## config.mk

```make
export PLATFORM = asap7
export DESIGN_NAME = ide_pio_sequencer
export DESIGN_NICKNAME = d
export VERILOG_FILES = /design/src/rtl/ide_pio_sequencer.sv
export SDC_FILE = /design/constraint.sdc
export NUM_CORES = 1
export LEC_CHECK = 0
export BUFFER_PORTS_ARGS = -buffer_cell BUFx2_ASAP7_75t_R
export CORE_ASPECT_RATIO = 0.75
export CORE_UTILIZATION = 39
export CORNER = TC
export CTS_CLUSTER_SIZE = 25
export DETAILED_ROUTE_END_ITERATION = 8
export GPL_ROUTABILITY_DRIVEN = 1
export GPL_TIMING_DRIVEN = 1
export PLACE_DENSITY = 0.7
export SLEW_MARGIN = 5
export SYNTH_ARGS = -nofsm -noshare
export SYNTH_HDL_FRONTEND = slang
export SYNTH_SLANG_ARGS = --single-unit
export TNS_END_PERCENT = 20
```

## constraint.sdc

```tcl
# times in ps, capacitances in fF
create_clock -name CLK -period 280 [get_ports CLK]
set_input_delay 14 -clock CLK [delete_from_list [all_inputs] [get_ports CLK]]
set_output_delay 14 -clock CLK [all_outputs]
set_load 1 [all_outputs]
```

## src/rtl/ide_pio_sequencer.sv

```systemverilog
// IDE PIO cycle sequencer: turns a qualified 68k access into ATA-timed
// setup / strobe / recovery phases, stretches the strobe on IORDY and
// returns a registered DTACK to the bus glue.
module ide_pio_sequencer #(
    parameter int unsigned SLOW_SETUP   = 1,
    parameter int unsigned SLOW_ACTIVE  = 3,
    parameter int unsigned SLOW_RECOVER = 2,
    parameter int unsigned FAST_SETUP   = 1,
    parameter int unsigned FAST_ACTIVE  = 1,
    parameter int unsigned FAST_RECOVER = 1,
    parameter int unsigned TIMEOUT      = 64
) (
    input  logic CLK,
    input  logic RESET,
    input  logic ide_access,
    input  logic ide_enabled,
    input  logic AS_n,
    input  logic UDS_n,
    input  logic LDS_n,
    input  logic RW,
    input  logic IORDY,
    input  logic pio_fast,
    input  logic err_clr,
    output logic IOR_n,
    output logic IOW_n,
    output logic DTACK,
    output logic busy,
    output logic timeout_err
);

    typedef enum logic [2:0] {
        ST_IDLE,
        ST_SETUP,
        ST_STROBE,
        ST_HOLD,
        ST_RECOVER
    } state_t;

    // Terminal phase-counter values (count runs 0 .. N-1 within a phase)
    localparam logic [3:0] SLOW_SETUP_LAST   = 4'(SLOW_SETUP - 1);
    localparam logic [3:0] SLOW_ACTIVE_LAST  = 4'(SLOW_ACTIVE - 1);
    localparam logic [3:0] SLOW_RECOVER_LAST = 4'(SLOW_RECOVER - 1);
    localparam logic [3:0] FAST_SETUP_LAST   = 4'(FAST_SETUP - 1);
    localparam logic [3:0] FAST_ACTIVE_LAST  = 4'(FAST_ACTIVE - 1);
    localparam logic [3:0] FAST_RECOVER_LAST = 4'(FAST_RECOVER - 1);
    localparam logic [7:0] TIMEOUT_VAL       = 8'(TIMEOUT);

    state_t     state_q, state_d;
    logic [3:0] phase_q, phase_d;
    logic [7:0] wait_q, wait_d;
    logic       rw_q, rw_d;
    logic       fast_q, fast_d;
    logic       err_q, err_d;
    logic       ior_n_q, ior_n_d;
    logic       iow_n_q, iow_n_d;
    logic       dtack_q, dtack_d;

    logic       start;
    logic [3:0] setup_last, active_last, recover_last;

    assign start        = ide_enabled & ide_access & ~AS_n & (~UDS_n | ~LDS_n);
    assign setup_last   = fast_q ? FAST_SETUP_LAST   : SLOW_SETUP_LAST;
    assign active_last  = fast_q ? FAST_ACTIVE_LAST  : SLOW_ACTIVE_LAST;
    assign recover_last = fast_q ? FAST_RECOVER_LAST : SLOW_RECOVER_LAST;

    // Next-state, counters and registered strobe/DTACK values
    always_comb begin
        state_d = state_q;
        phase_d = phase_q;
        wait_d  = wait_q;
        rw_d    = rw_q;
        fast_d  = fast_q;
        err_d   = err_q;

        if (err_clr) begin
            err_d = 1'b0;
        end

        case (state_q)
            ST_IDLE: begin
                if (start) begin
                    state_d = ST_SETUP;
                    phase_d = '0;
                    wait_d  = '0;
                    rw_d    = RW;
                    fast_d  = pio_fast;
                end
            end
            ST_SETUP: begin
                if (AS_n) begin
                    state_d = ST_IDLE;
                end else if (phase_q == setup_last) begin
                    state_d = ST_STROBE;
                    phase_d = '0;
                end else begin
                    phase_d = phase_q + 4'd1;
                end
            end
            ST_STROBE: begin
                // Abort beats both IORDY completion and timeout
                if (AS_n) begin
                    state_d = ST_RECOVER;
                    phase_d = '0;
                end else if (phase_q != active_last) begin
                    phase_d = phase_q + 4'd1;
                end else if (IORDY) begin
                    state_d = ST_HOLD;
                end else if (wait_q == TIMEOUT_VAL) begin
                    state_d = ST_HOLD;
                    err_d   = 1'b1;
                end else begin
                    wait_d = wait_q + 8'd1;
                end
            end
            ST_HOLD: begin
                if (AS_n) begin
                    state_d = ST_RECOVER;
                    phase_d = '0;
                end
            end
            ST_RECOVER: begin
                if (phase_q == recover_last) begin
                    state_d = ST_IDLE;
                end else begin
                    phase_d = phase_q + 4'd1;
                end
            end
            default: begin
                state_d = ST_IDLE;
            end
        endcase

        // Outputs are decoded from the next state so they are clean flops
        ior_n_d = ~((state_d == ST_STROBE) &  rw_d);
        iow_n_d = ~((state_d == ST_STROBE) & ~rw_d);
        dtack_d = (state_d == ST_HOLD);
    end

    // State and output registers with synchronous reset
    always_ff @(posedge CLK) begin
        if (RESET) begin
            state_q <= ST_IDLE;
            phase_q <= '0;
            wait_q  <= '0;
            rw_q    <= 1'b1;
            fast_q  <= 1'b0;
            err_q   <= 1'b0;
            ior_n_q <= 1'b1;
            iow_n_q <= 1'b1;
            dtack_q <= 1'b0;
        end else begin
            state_q <= state_d;
            phase_q <= phase_d;
            wait_q  <= wait_d;
            rw_q    <= rw_d;
            fast_q  <= fast_d;
            err_q   <= err_d;
            ior_n_q <= ior_n_d;
            iow_n_q <= iow_n_d;
            dtack_q <= dtack_d;
        end
    end

    assign IOR_n       = ior_n_q;
    assign IOW_n       = iow_n_q;
    assign DTACK       = dtack_q;
    assign busy        = (state_q != ST_IDLE);
    assign timeout_err = err_q;

endmodule
```

======== Word-level counts from Yosys, hierarchy flattened ========
Cells that the tools add are included.
operators by class
  reductions and logical operators ........ 8
  muxes and demuxes ....................... 34
  eq/ne operators ......................... 18
  $add $sub $neg .......................... 2
  bitwise gates (word level) .............. 12
operators with widths
  kind                                                                   count
  8-bit 2-to-1 mux                                                       5
  4-bit 2-to-1 mux                                                       7
  3-bit 2-to-1 mux                                                       9
  4-bit one-hot mux with 5 select lines                                  1
  2-bit inequality test, second input constant                           8
  8-bit one-hot mux with 2 select lines                                  1
  3-bit one-hot mux with 5 select lines                                  1
  3-bit by 2-bit equality test with 1-bit output, second input constant  4
  6-bit AND reduction                                                    2
  1-bit 2-to-1 mux                                                       9
  8-bit by 1-bit adder with 8-bit output, second input constant          1
  8-bit by 7-bit equality test with 1-bit output, second input constant  1
  1-bit NOT                                                              6
  1-bit AND                                                              5
  5-bit nonzero test                                                     1
  4-bit by 1-bit adder with 4-bit output, second input constant          1
  4-bit by 1-bit equality test with 1-bit output                         1
  4-bit logical NOT                                                      1
  4-bit by 2-bit inequality test with 1-bit output                       1
  3-bit by 1-bit equality test with 1-bit output, second input constant  1
  3-bit equality test, second input constant                             1
  3-bit logical NOT                                                      1
  3-bit inequality test, second input constant                           1
  3-bit nonzero test                                                     1
  other kinds (4)                                                        4
word-level totals
  logic and storage cells ................. 83
  register bits ........................... 21
  output and inout bits ................... 5

======== Logic depth before layout (Yosys ltp) ========
Gate-level depths: netlist of the first run.
  depth after elaboration ................. 9
  depth in mapped cells ................... 8
  gate-level depth less buffers ........... 6

======== Worst setup path after synthesis of the first run ========
OpenSTA, ideal clock, no wires.
  path type ............................... register to register
  start point ............................. reg phase_q[1]
  end point ............................... reg phase_q[3]
  required time ........................... 259.1 ps
  buffers on the path ..................... 1
  path slack .............................. -20.2 ps
  period minus slack after synthesis ...... 300.2 ps
  cell stages (with the launch flop) ...... 8
  arrival ................................. 279.3 ps
  library setup time ...................... 20.9 ps
  cell sequence ........................... DFFHQNx1 XNOR2x1 OR4x1 NAND3x1 AO32x1 BUFx2 OR3x1 AND5x1
between the ends
  word-level cells in the longest chain between the ends .. 4
  elaborated cells between the ends (all ways) .. 13
  those cells by class .................... 1 x add/sub; 4 x eq/ne; 6 x mux; 2 x reduce/logical
RTL lines
  item                                                                                RTL line  source
  from (decl)                                                                         49        logic [3:0] phase_q, phase_d;
  from (signal assigned)                                                              153       phase_q <= phase_d;
  4-bit by 1-bit adder with 4-bit output / 4-bit logical NOT (equally long branches)  --
  4-bit 2-to-1 mux, on equally long branches                                          104, 92
  4-bit 2-to-1 mux, on equally long branches                                          101, 90
  4-bit one-hot mux with 5 select lines                                               79        case (state_q)
Parallel ways exist; a longest one is shown, timed or not. The select of a mux whose other input is x is not followed.
A chain may end at the register's enable or synchronous reset.

======== Final worst setup path of the first run ========
  start point ............................. reg fast_q
  end point ............................... reg wait_q[7]
between the ends
  word-level cells in the longest chain between the ends .. 4
RTL lines
  item                                              RTL line  source
  from (decl)                                       52        logic fast_q, fast_d;
  from (signal assigned)                            156       fast_q <= fast_d;
  2-bit 2-to-1 mux                                  63        assign active_last = fast_q ? FAST_ACTIVE_LAST : SLOW_ACTIVE_LAST;
  4-bit by 2-bit inequality test with 1-bit output  104       end else if (phase_q != active_last) begin
  2-bit inequality test (no line)                   --
  6-bit AND reduction (no line)                     --
  to (signal assigned)                              154       wait_q <= wait_d;
  to (decl)                                         50        logic [7:0] wait_q, wait_d;
No other way between the ends.

==> flow_metrics.py, run 1 <==
metrics = {
    "floorplanning": {
        "die_y_um": 7.967,
        "rows": 21,
        "fp.dieW_um": 9.956,
        "start_util_pct": 41.42,
        "die_area_sq_um": 79.32,
        "io_pins": 16,
        "core_sq_um": 44.70,
    },
    "critical_path": {
        "cp_common_cell": "OR4x1",
        "path_buf_inv": 0,
        "worstPathArrival_ps": 328,
        "slowest_delay_ps": 65,
        "cp_max_fo": 4,
        "start_kind": "flop",
        "critPathTopFamily": "simple AND/OR/NAND/NOR gates",
        "crit_required_ps": 332,
        "cp-end-kind": "flop",
        "slowest_stage": "DFFHQNx1",
        "criticalPathCategory": "flop to flop",
        "crit_path_cell_trace": "XNOR2x1, OR4x1, OR4x1, AO211x2, OR5x1, AND3x2",
    },
    "sta": {
        "rsz0062_at_grt": "true",
        "fin_crit_sh_pct": 98.38,
        "setup_ws_ps": 4.538,
        "slew_headroom_pct": 76.05,
        "worst_slew_pin_slew_ps": 76.65,
        "drv_slew": 0,
        "fin_skew_ps": 5.718,
        "period_needed_ps": 275.5,
        "max_freq_ghz": 3.630,
        "finalHoldViolations": 0,
        "setup_violations": 0,
    },
    "clocking": {
        "cts_buffer_depth": 2,
        "cts_root_buffer": "BUFx2",
        "clock-sinks": 21,
        "path_clk_slew_ps": 41,
        "insertion_delay_ps": 50,
        "cts_tree": "done",
        "cts_buffers": 3,
        "cts_max_level": 1,
    },
    "pwr": {
        "power_density_nw_per_um2": 6784,
        "p_int_mw": 0.1231,
        "p_leak_nw": 25.48,
        "design_power_total_mw": 0.1603,
        "irDropWorstVdd_v": 0.002230,
        "pwr-share-seq_pct": 55.3,
        "p_clk_share_pct": 34.3,
        "p_switching_mw": 0.03723,
        "p_sw_share_pct": 23.22,
        "combPwrFrac_pct": 10.4,
    },
    "cells_and_area": {
        "layout_common_cells": "24 x BUFx2, 23 x INVx1, 23 x BUFx3",
        "diodes": 0,
        "instances_no_fill": 241,
        "drive_gt1_share_pct": 41.21,
        "areaGrowthSynthToFinish_pct": 27.64,
        "fin_nets": 211,
        "final_util_pct": 52.87,
        "final_common_cell": "BUFx2",
    },
    "drt": {
        "routed_wl_um": 382,
        "final_antenna_net_count": 0,
        "avgViaCountPerCell": 6.315,
        "drt_iter0_drc": 41,
        "firstDrtPassIters": 4,
        "num_vias": 1522,
        "drc": 0,
        "wl_per_cell_um": 1.585,
    },
    "logic_synthesis": {
        "syn_avg_cell_area_sq_um": 0.1195,
        "synthCells": 155,
        "yosys_warnings": 1,
        "synth-seq-area-share_pct": 33.07,
        "ys_ff_latch": 21,
        "syn_nets": 166,
        "syn_area_sq_um": 18.52,
        "synth_cell_types": 29,
    },
    "flow_run": {
        "drv_cap": 0,
    },
    "status": {
        "outcome": "finished clean",
    },
    "placement": {
        "hpwlAfterDp_um": 294,
        "place.port_buffers": 15,
        "dp_cells": 229,
        "pre_cts_ws_ps": -6.629,
        "place.gp.congestion": 0.5261,
    },
    "grt": {
        "grt_max_degree": 13,
        "grt.total_usage_pct": 6.538,
        "grt_pass1_vias": 1478,
        "grt_pass1_wl_um": 661,
        "grt_overflow": 0,
    },
    "worst_hold_path": {
        "hold_class": "input pin to flop",
    },
}
-- through the flow --
stage / area (sq um) / TNS, ps / hold WS [ps]
floorplan: 18.53 / -32.10 / 28.98
global placement: 22.48 / 0 / 42.05
detailed placement: 22.48 / -9.025 / 42.64
CTS: 23.44 / -1.385 / 4.739
global route: 23.63 / -8.177 / 3.649
finish: 23.63 / 0 / 4.783
-- worst paths after layout --
| path | cells past startpoint | slack (ps) | to | startpoint |
|---|---|---|---|---|
| setup / recovery | 6 | 5 | wait_q[7] | fast_q |
| hold / removal | 3 | 5 | rw_q | RW |
| setup reg to reg | 6 | 5 | wait_q[7] | fast_q |
| hold reg to reg | 2 | 70 | timeout_err | timeout_err |
-- kinds of logic after synthesis --
logic type / after synthesis / share of synthesized area, %
AO/OA/AOI/OAI: 31 / 19.84
XOR/XNOR: 4 / 3.543
buffers and inverters: 31 / 8.976
flip-flops: 21 / 33.07
AND/OR/NAND/NOR: 68 / 34.57
-- per-layer routing --
metal | wire (um) | track usage, %
M3 | 171 | 12.91
M7 | 0 | 0
M6 | 0 | 0
M5 | 4 | 0.9759
M2 | 161 | 15.02
M4 | 44 | 2.718
-- final cells by class --
cell class              count  area (sq um)
repair buffers             48         4.097
multi-input cells         103         10.76
inverters                  23         1.006
clock buffers               4        0.4228
fillers                   224         21.07
flip-flops and latches     21         6.124
well taps                  42         1.225
-- synthesized netlist by cell type --
| cell | number | share of area, % |
|---|---|---|
| INVx1 | 23 | 5.4 |
| AO211x2 | 1 | 1.3 |
| AND4x1 | 4 | 2.2 |
| NAND3x1 | 1 | 0.87 |
| OAI21x1 | 3 | 1.9 |
| BUFx2 | 7 | 2.8 |
| AO221x1 | 1 | 0.79 |
| AND2x2 | 11 | 5.2 |
| AND3x1 | 6 | 2.8 |
| OR2x2 | 3 | 1.4 |
| BUFx6f | 1 | 0.79 |
| AND3x2 | 1 | 0.55 |
| AOI211x1 | 1 | 0.94 |
| AO32x1 | 5 | 3.1 |
| AOI21x1 | 4 | 2.5 |
| XOR2x2 | 1 | 0.87 |
| XNOR2x2 | 2 | 1.7 |
| OR3x1 | 12 | 5.7 |
| XNOR2x1 | 1 | 0.94 |
| AO31x2 | 1 | 1.3 |
| OA21x2 | 4 | 2.2 |
| AO21x1 | 7 | 3.3 |
| NAND2x1 | 11 | 5.2 |
| OR5x1 | 5 | 3.1 |
| DFFHQNx1 | 21 | 33 |
| OA211x2 | 4 | 2.5 |
| OR4x1 | 5 | 2.8 |
| AND5x1 | 3 | 1.9 |
| NOR2x1 | 6 | 2.8 |
-- power by group through the flow --
| stage | logic [mW] | clock network, mW | registers (mW) |
|---|---|---|---|
| 4_1_cts | 0.0162 | 0.0559 | 0.0886 |
| 3_5_place_dp | 0.0146 | 0 | 0.0927 |
| 6_report | 0.0167 | 0.0550 | 0.0886 |
| 5_1_grt | 0.0176 | 0.0582 | 0.0886 |
| 3_3_place_gp | 0.0144 | 0 | 0.0927 |
| 2_1_floorplan | 0.0100 | 0 | 0.0928 |
-- worst reg2reg max path, delay by kind of cell, from the launching register on --
family	cells	stage delay, ps
compound gates	1	33
xor+xnor	1	26
flops	1	65
simple gates	4	157
-- flip-flops by register name, indices dropped and copies added, names as in the netlist --
signal,count
DTACK,1
IOR_n,1
IOW_n,1
fast_q,1
phase_q,4
rw_q,1
state_q,3
timeout_err,1
wait_q,8
-- repair_timing --
action,4_1_cts,5_1_grt
endpoints found under the hold margin,5,0
pin swaps,5,13
endpoints found under the setup margin,2,9
resized for setup,1,2
hold buffers,6,0
setup buffers,1,1
Power figures use the tool's default switching activity.
==> run 2: changes to the inputs <==
- CORE_ASPECT_RATIO: 0.75 -> 1.25
==> flow_metrics.py, run 2 (synthesis gave the netlist of run 1 again) <==
metrics = {
    "grt": {
        "grt.total_usage_pct": 5.991,
        "grt_max_degree": 13,
        "grt_pass1_vias": 1514,
        "grt_pass1_wl_um": 624,
        "grt_overflow": 0,
    },
    "floorplanning": {
        "die_area_sq_um": 79.21,
        "core_sq_um": 46.13,
        "fp.dieW_um": 8.163,
        "io_pins": 16,
        "start_util_pct": 40.14,
        "rows": 28,
        "die_y_um": 9.704,
    },
    "cells_and_area": {
        "fin_area_sq_um": 23.63,
        "areaGrowthSynthToFinish_pct": 27.64,
        "final_util_pct": 51.23,
        "diodes": 0,
        "drive_gt1_share_pct": 40.00,
        "instances_no_fill": 251,
        "reg_top3": "wait_q x8, phase_q x4, state_q x3",
        "layout_common_cells": "23 x INVx1, 23 x BUFx3, 22 x BUFx2",
        "largest_reg_flops": 8,
        "regMostFlops": "wait_q",
        "fin_nets": 207,
    },
    "pwr": {
        "power_density_nw_per_um2": 6697,
        "p_switching_mw": 0.03566,
        "irDropWorstVdd_v": 0.001676,
        "combPwrFrac_pct": 10.0,
        "p_leak_nw": 24.68,
        "pwr-share-seq_pct": 56.0,
        "p_clk_share_pct": 33.9,
        "p_int_mw": 0.1226,
        "p_sw_share_pct": 22.53,
    },
    "drt": {
        "wl_per_cell_um": 1.474,
        "avgViaCountPerCell": 6.100,
        "final_antenna_net_count": 0,
        "wl_m4_um": 28,
        "num_vias": 1531,
        "drt_iter0_drc": 29,
        "drt-m2-wl_um": 125,
        "routed_wl_um": 370,
        "firstDrtPassIters": 3,
        "wl_m3_um": 205,
        "drc": 0,
    },
    "sta": {
        "setup_violations": 3,
        "worst_slew_pin_slew_ps": 74.39,
        "rsz0062_at_grt": "true",
        "max_freq_ghz": 3.501,
        "period_needed_ps": 285.6,
        "fin_skew_ps": 4.430,
        "finalHoldViolations": 0,
        "setup_ws_ps": -5.632,
        "fin_crit_sh_pct": 102.0,
        "hold_slack_ps": 1.973,
        "slew_headroom_pct": 76.75,
        "drv_slew": 0,
    },
    "critical_path": {
        "slowest_delay_ps": 66,
        "criticalPathCategory": "flop to flop",
        "slowest_stage": "DFFHQNx1",
        "crit_required_ps": 329,
        "cp_max_fo": 5,
        "start_kind": "flop",
        "worstPathArrival_ps": 335,
        "cp_common_cell": "OR4x1",
        "crit_path_cell_trace": "XNOR2x1, OR4x1, OR4x1, AO211x2, OR5x1, AND3x2",
        "cp-end-kind": "flop",
    },
    "placement": {
        "place.gp.congestion": 0.5107,
        "hpwlAfterDp_um": 294.1,
        "dp_cells": 240,
        "placed_area_sq_um": 22.57,
        "place.port_buffers": 15,
    },
    "status": {
        "outcome": "finished, violations left",
        "violations": "setup timing",
    },
    "clocking": {
        "cts_root_buffer": "BUFx2",
        "cts_max_level": 1,
        "cts_tree": "done",
        "insertion_delay_ps": 48,
        "path_clk_slew_ps": 36,
        "cts_buffers": 3,
        "clock-sinks": 21,
        "cts_buffer_depth": 2,
    },
    "worst_hold_path": {
        "hold_class": "input pin to flop",
    },
    "flow_run": {
        "drv_cap": 0,
    },
}
-- run 2: cell types whose count changed in the layout (fill, tap and decap cells not counted) --
| cell | previous run | this run |
|---|---|---|
| BUFx6f | 3 | 2 |
| BUFx4f | 1 | 0 |
| BUFx2 | 24 | 22 |
-- run 2: final timing paths --
check	start	cells after the start	slack, ps	to
setup reg to reg	phase_q[1]	6	-6	wait_q[7]
hold / removal	RESET	3	2	timeout_err
setup / recovery	phase_q[1]	6	-6	wait_q[7]
hold reg to reg	timeout_err	2	68	timeout_err
-- run 2: per-layer routing --
layer  global-route usage [%]  part of all wire [%]  up-vias
M7                          0                     0        -
M6                          0                     0        0
M1                          -                     -      624
M5                      1.958                   3.0        0
M2                      11.53                    34      810
M4                      1.408                   7.6       14
M3                      13.86                    55       83
-- run 2: critical path, delay by kind of cell (launching register included) --
family | cells | cell delay, ps
compound gates | 1 | 34
xor+xnor | 1 | 26
flops | 1 | 66
simple gates | 4 | 160
-- run 2: layout make-up --
class | count | area (sq um)
flip-flops and latches | 21 | 6.124
multi-input cells | 103 | 10.76
repair buffers | 44 | 3.689
fillers | 255 | 22.50
inverters | 23 | 1.006
well taps | 56 | 1.633
clock buffers | 4 | 0.4228
-- run 2: repair_timing --
action,CTS,global route
resized for setup,2,1
hold endpoints to repair,5,0
setup buffers,2,1
pin swaps,6,5
endpoints found under the setup margin,12,15
hold buffers,4,0
-- run 2: stage by stage --
stage               worst slack [ps]  setup TNS [ps]  total power, mW
detailed placement            -22.80          -158.2           0.1070
global route                  -7.489          -25.08           0.1621
CTS                           -5.723          -10.13           0.1593
floorplan                     -11.88          -32.10           0.1028
finish                        -5.632          -10.43           0.1583
global placement              -18.94          -112.0           0.1067
-- run 2: power by group through the flow --
stage / clock network (mW) / logic (mW) / registers [mW]
floorplan: 0 / 0.0100 / 0.0928
global placement: 0 / 0.0140 / 0.0928
detailed placement: 0 / 0.0143 / 0.0927
CTS: 0.0548 / 0.0159 / 0.0887
global route: 0.0569 / 0.0166 / 0.0886
finish: 0.0537 / 0.0159 / 0.0887
==> run 3: changes to the inputs <==
- ABC_AREA: not set -> 1
- CORE_UTILIZATION: 39 -> 55
- PLACE_DENSITY: 0.7 -> 0.85
- clock period: 280 -> 310 ps (I/O delays scaled with it)
==> flow_metrics.py, run 3 <==
metrics = {
    "status": {
        "outcome": "finished clean",
    },
    "logic_synthesis": {
        "yosysTopAreaCell": "DFFHQNx1",
        "syn_area_sq_um": 23.85,
        "synth_common_cells": "29 x INVx1, 23 x NOR2x1, 22 x AOI21x1, 22 x NAND2x1, 21 x DFFHQNx1",
        "ys_ff_latch": 21,
        "yosys.area_share.adder_pct": 0,
        "ys_top_cells_by_area": "DFFHQNx1 26%, AOI21x1 11%, NAND3x1 8.7%",
        "synth_top_area_share_pct": 25.67,
        "synth_compound_area_share_pct": 23.59,
        "synth-xor-area-share_pct": 4.707,
        "yosysMostFrequentCell": "INVx1",
        "ys.flop_type": "DFFHQNx1",
        "syn_nets": 205,
        "synth_cell_types": 28,
        "syn_avg_cell_area_sq_um": 0.1230,
        "yosys_warnings": 1,
        "synth_simple_gate_area_share_pct": 37.84,
        "synthCells": 194,
        "synth_comb_area_leader": "simple AND/OR/NAND/NOR gates",
        "synth-seq-area-share_pct": 25.67,
        "async_flop_share_pct": 0,
    },
    "sta": {
        "finalHoldViolations": 0,
        "fin_crit_sh_pct": 93.25,
        "fin_skew_ps": 4.525,
        "max_freq_ghz": 3.459,
        "setup_violations": 0,
        "rsz0062_at_grt": "false",
        "drv_slew": 0,
        "hold_slack_ps": 4.157,
        "worst_slew_pin_slew_ps": 103.5,
        "slew_headroom_pct": 67.67,
        "period_needed_ps": 289.1,
        "tns_ps": 0,
    },
    "cells_and_area": {
        "seq_area_sq_um": 6.124,
        "final_util_pct": 66.20,
        "regMostFlops": "wait_q",
        "reg_top3": "wait_q x8, phase_q x4, state_q x3",
        "layout_common_cells": "29 x INVx1, 23 x NOR2x1, 22 x NAND2x1, 22 x AOI21x1",
        "drive_gt1_share_pct": 27.19,
        "largest_reg_flops": 8,
        "areaGrowthSynthToFinish_pct": 13.63,
        "diodes": 0,
        "fin_area_sq_um": 27.10,
        "instances_no_fill": 269,
        "fin_nets": 229,
        "num-fill-cells": 215,
        "final_common_cell": "INVx1",
        "multi_input_area_sq_um": 15.78,
    },
    "flow_run": {
        "drv_cap": 0,
    },
    "drt": {
        "avgViaCountPerCell": 5.926,
        "num_vias": 1594,
        "drc": 0,
        "firstDrtPassIters": 2,
        "routed_wl_um": 374,
        "wl_per_cell_um": 1.390,
        "final_antenna_net_count": 0,
        "drt_iter0_drc": 25,
    },
    "clocking": {
        "cts_max_level": 1,
        "cts_buffer_depth": 2,
        "path_clk_slew_ps": 39,
        "insertion_delay_ps": 49,
        "cts_tree": "done",
        "cts_hold_buf": 3,
        "clock-sinks": 21,
        "postCtsSetupBuffers": 0,
        "cts_buffers": 3,
        "cts_root_buffer": "BUFx2",
        "post_cts_resized": 0,
    },
    "grt": {
        "grt_overflow": 0,
        "grt_max_degree": 18,
        "grt.total_usage_pct": 7.075,
        "grt_pass1_vias": 1596,
        "grt_pass1_wl_um": 669,
    },
    "placement": {
        "hpwlAfterDp_um": 312.9,
        "place.port_buffers": 15,
        "dp_cells": 262,
        "placed_area_sq_um": 26.46,
        "place.gp.congestion": 0.5007,
    },
    "critical_path": {
        "reg2reg_slack_ps": 21,
        "rr_startpoint": "state_q[2]",
        "cp_max_fo": 9,
        "reg2reg_to": "wait_q[5]",
        "worstPathArrival_ps": 323,
        "ff2ff_path_depth": 8,
        "crit_start": "state_q[2]",
        "cp-end-kind": "flop",
        "criticalPathCategory": "flop to flop",
        "start_kind": "flop",
        "crit_required_ps": 344,
    },
    "pwr": {
        "combPwrFrac_pct": 12.3,
        "p_sw_share_pct": 25.84,
        "power_density_nw_per_um2": 5480,
        "p_switching_mw": 0.03838,
        "p_int_mw": 0.1101,
        "irDropWorstVdd_v": 0.002146,
        "pwr-share-seq_pct": 54.4,
        "p_clk_share_pct": 33.3,
        "p_leak_nw": 24.49,
    },
    "floorplanning": {
        "io_pins": 16,
        "rows": 26,
        "fp.dieW_um": 7.890,
        "core_sq_um": 40.94,
        "die_area_sq_um": 73.87,
        "start_util_pct": 58.26,
        "die_y_um": 9.363,
    },
    "worst_hold_path": {
        "min_from": "AS_n",
        "min_to": "state_q[2]",
        "hold_class": "input pin to flop",
        "holdPathStages": 3,
    },
}
==> run 3: cell types whose count changed after synthesis, sizes merged, moves of 8 or more <==
cell / previous run / this run
OAI21: 3 / 17
NAND3: 1 / 13
NAND2: 11 / 25
NOR2: 6 / 26
AOI21: 4 / 22
OR3: 12 / 1
INV: 23 / 31
==> run 3: power by group through the flow <==
stage / clock network (mW) / logic, mW / registers [mW]
global placement: 0 / 0.0179 / 0.0845
CTS: 0.0497 / 0.0184 / 0.0808
floorplan: 0 / 0.0140 / 0.0843
finish: 0.0494 / 0.0183 / 0.0808
detailed placement: 0 / 0.0180 / 0.0845
global route: 0.0517 / 0.0193 / 0.0808
==> run 3: logic make-up after synthesis <==
group	count (synthesis)
compound gates	49
xor+xnor	7
buf+inv	35
flops	21
simple gates	82
==> run 3: how the worst max path moves through the flow <==
| stage | end | cells after the start | slack, ps |
|---|---|---|---|
| after global placement | wait_q[1] | 8 | 33 |
| after global routing | wait_q[6] | 8 | 12 |
| final | wait_q[5] | 8 | 21 |
| after floorplan | wait_q[7] | 10 | 7 |
| after detailed placement | wait_q[0] | 8 | 31 |
| after CTS | wait_q[6] | 8 | 23 |
==> run 3: metrics by stage <==
step           power (mW)  setup slack (ps)
2_1_floorplan     0.09823             6.724
3_3_place_gp       0.1024             33.46
3_5_place_dp       0.1025             31.21
4_1_cts            0.1489             22.71
5_1_grt            0.1518             11.50
6_report           0.1485             20.93
==> run 3: critical path, cell delays in order (launching register included) <==
cell	delay [ps]
DFFHQNx1	73
INVx5	15
NOR2x2	15
NAND2x2	23
BUFx3	37
NOR2x2	35
NOR2x2	39
NAND2x1	17
AOI21x1	14
==> run 3: per-layer routing <==
metal	wire, um	track usage, %
M3	204	15.28
M4	19	1.579
M5	13	2.307
M2	136	14.86
M6	0	0
M7	0	0
==> run 3: cell type report <==
class	instances	share of cell area (%)
Clock buffer	4	1.560
Inverter	31	5.379
Multi-Input combinational cell	138	58.20
Sequential cell	21	22.59
Tap cell	52	5.594
Timing Repair Buffer	23	6.670
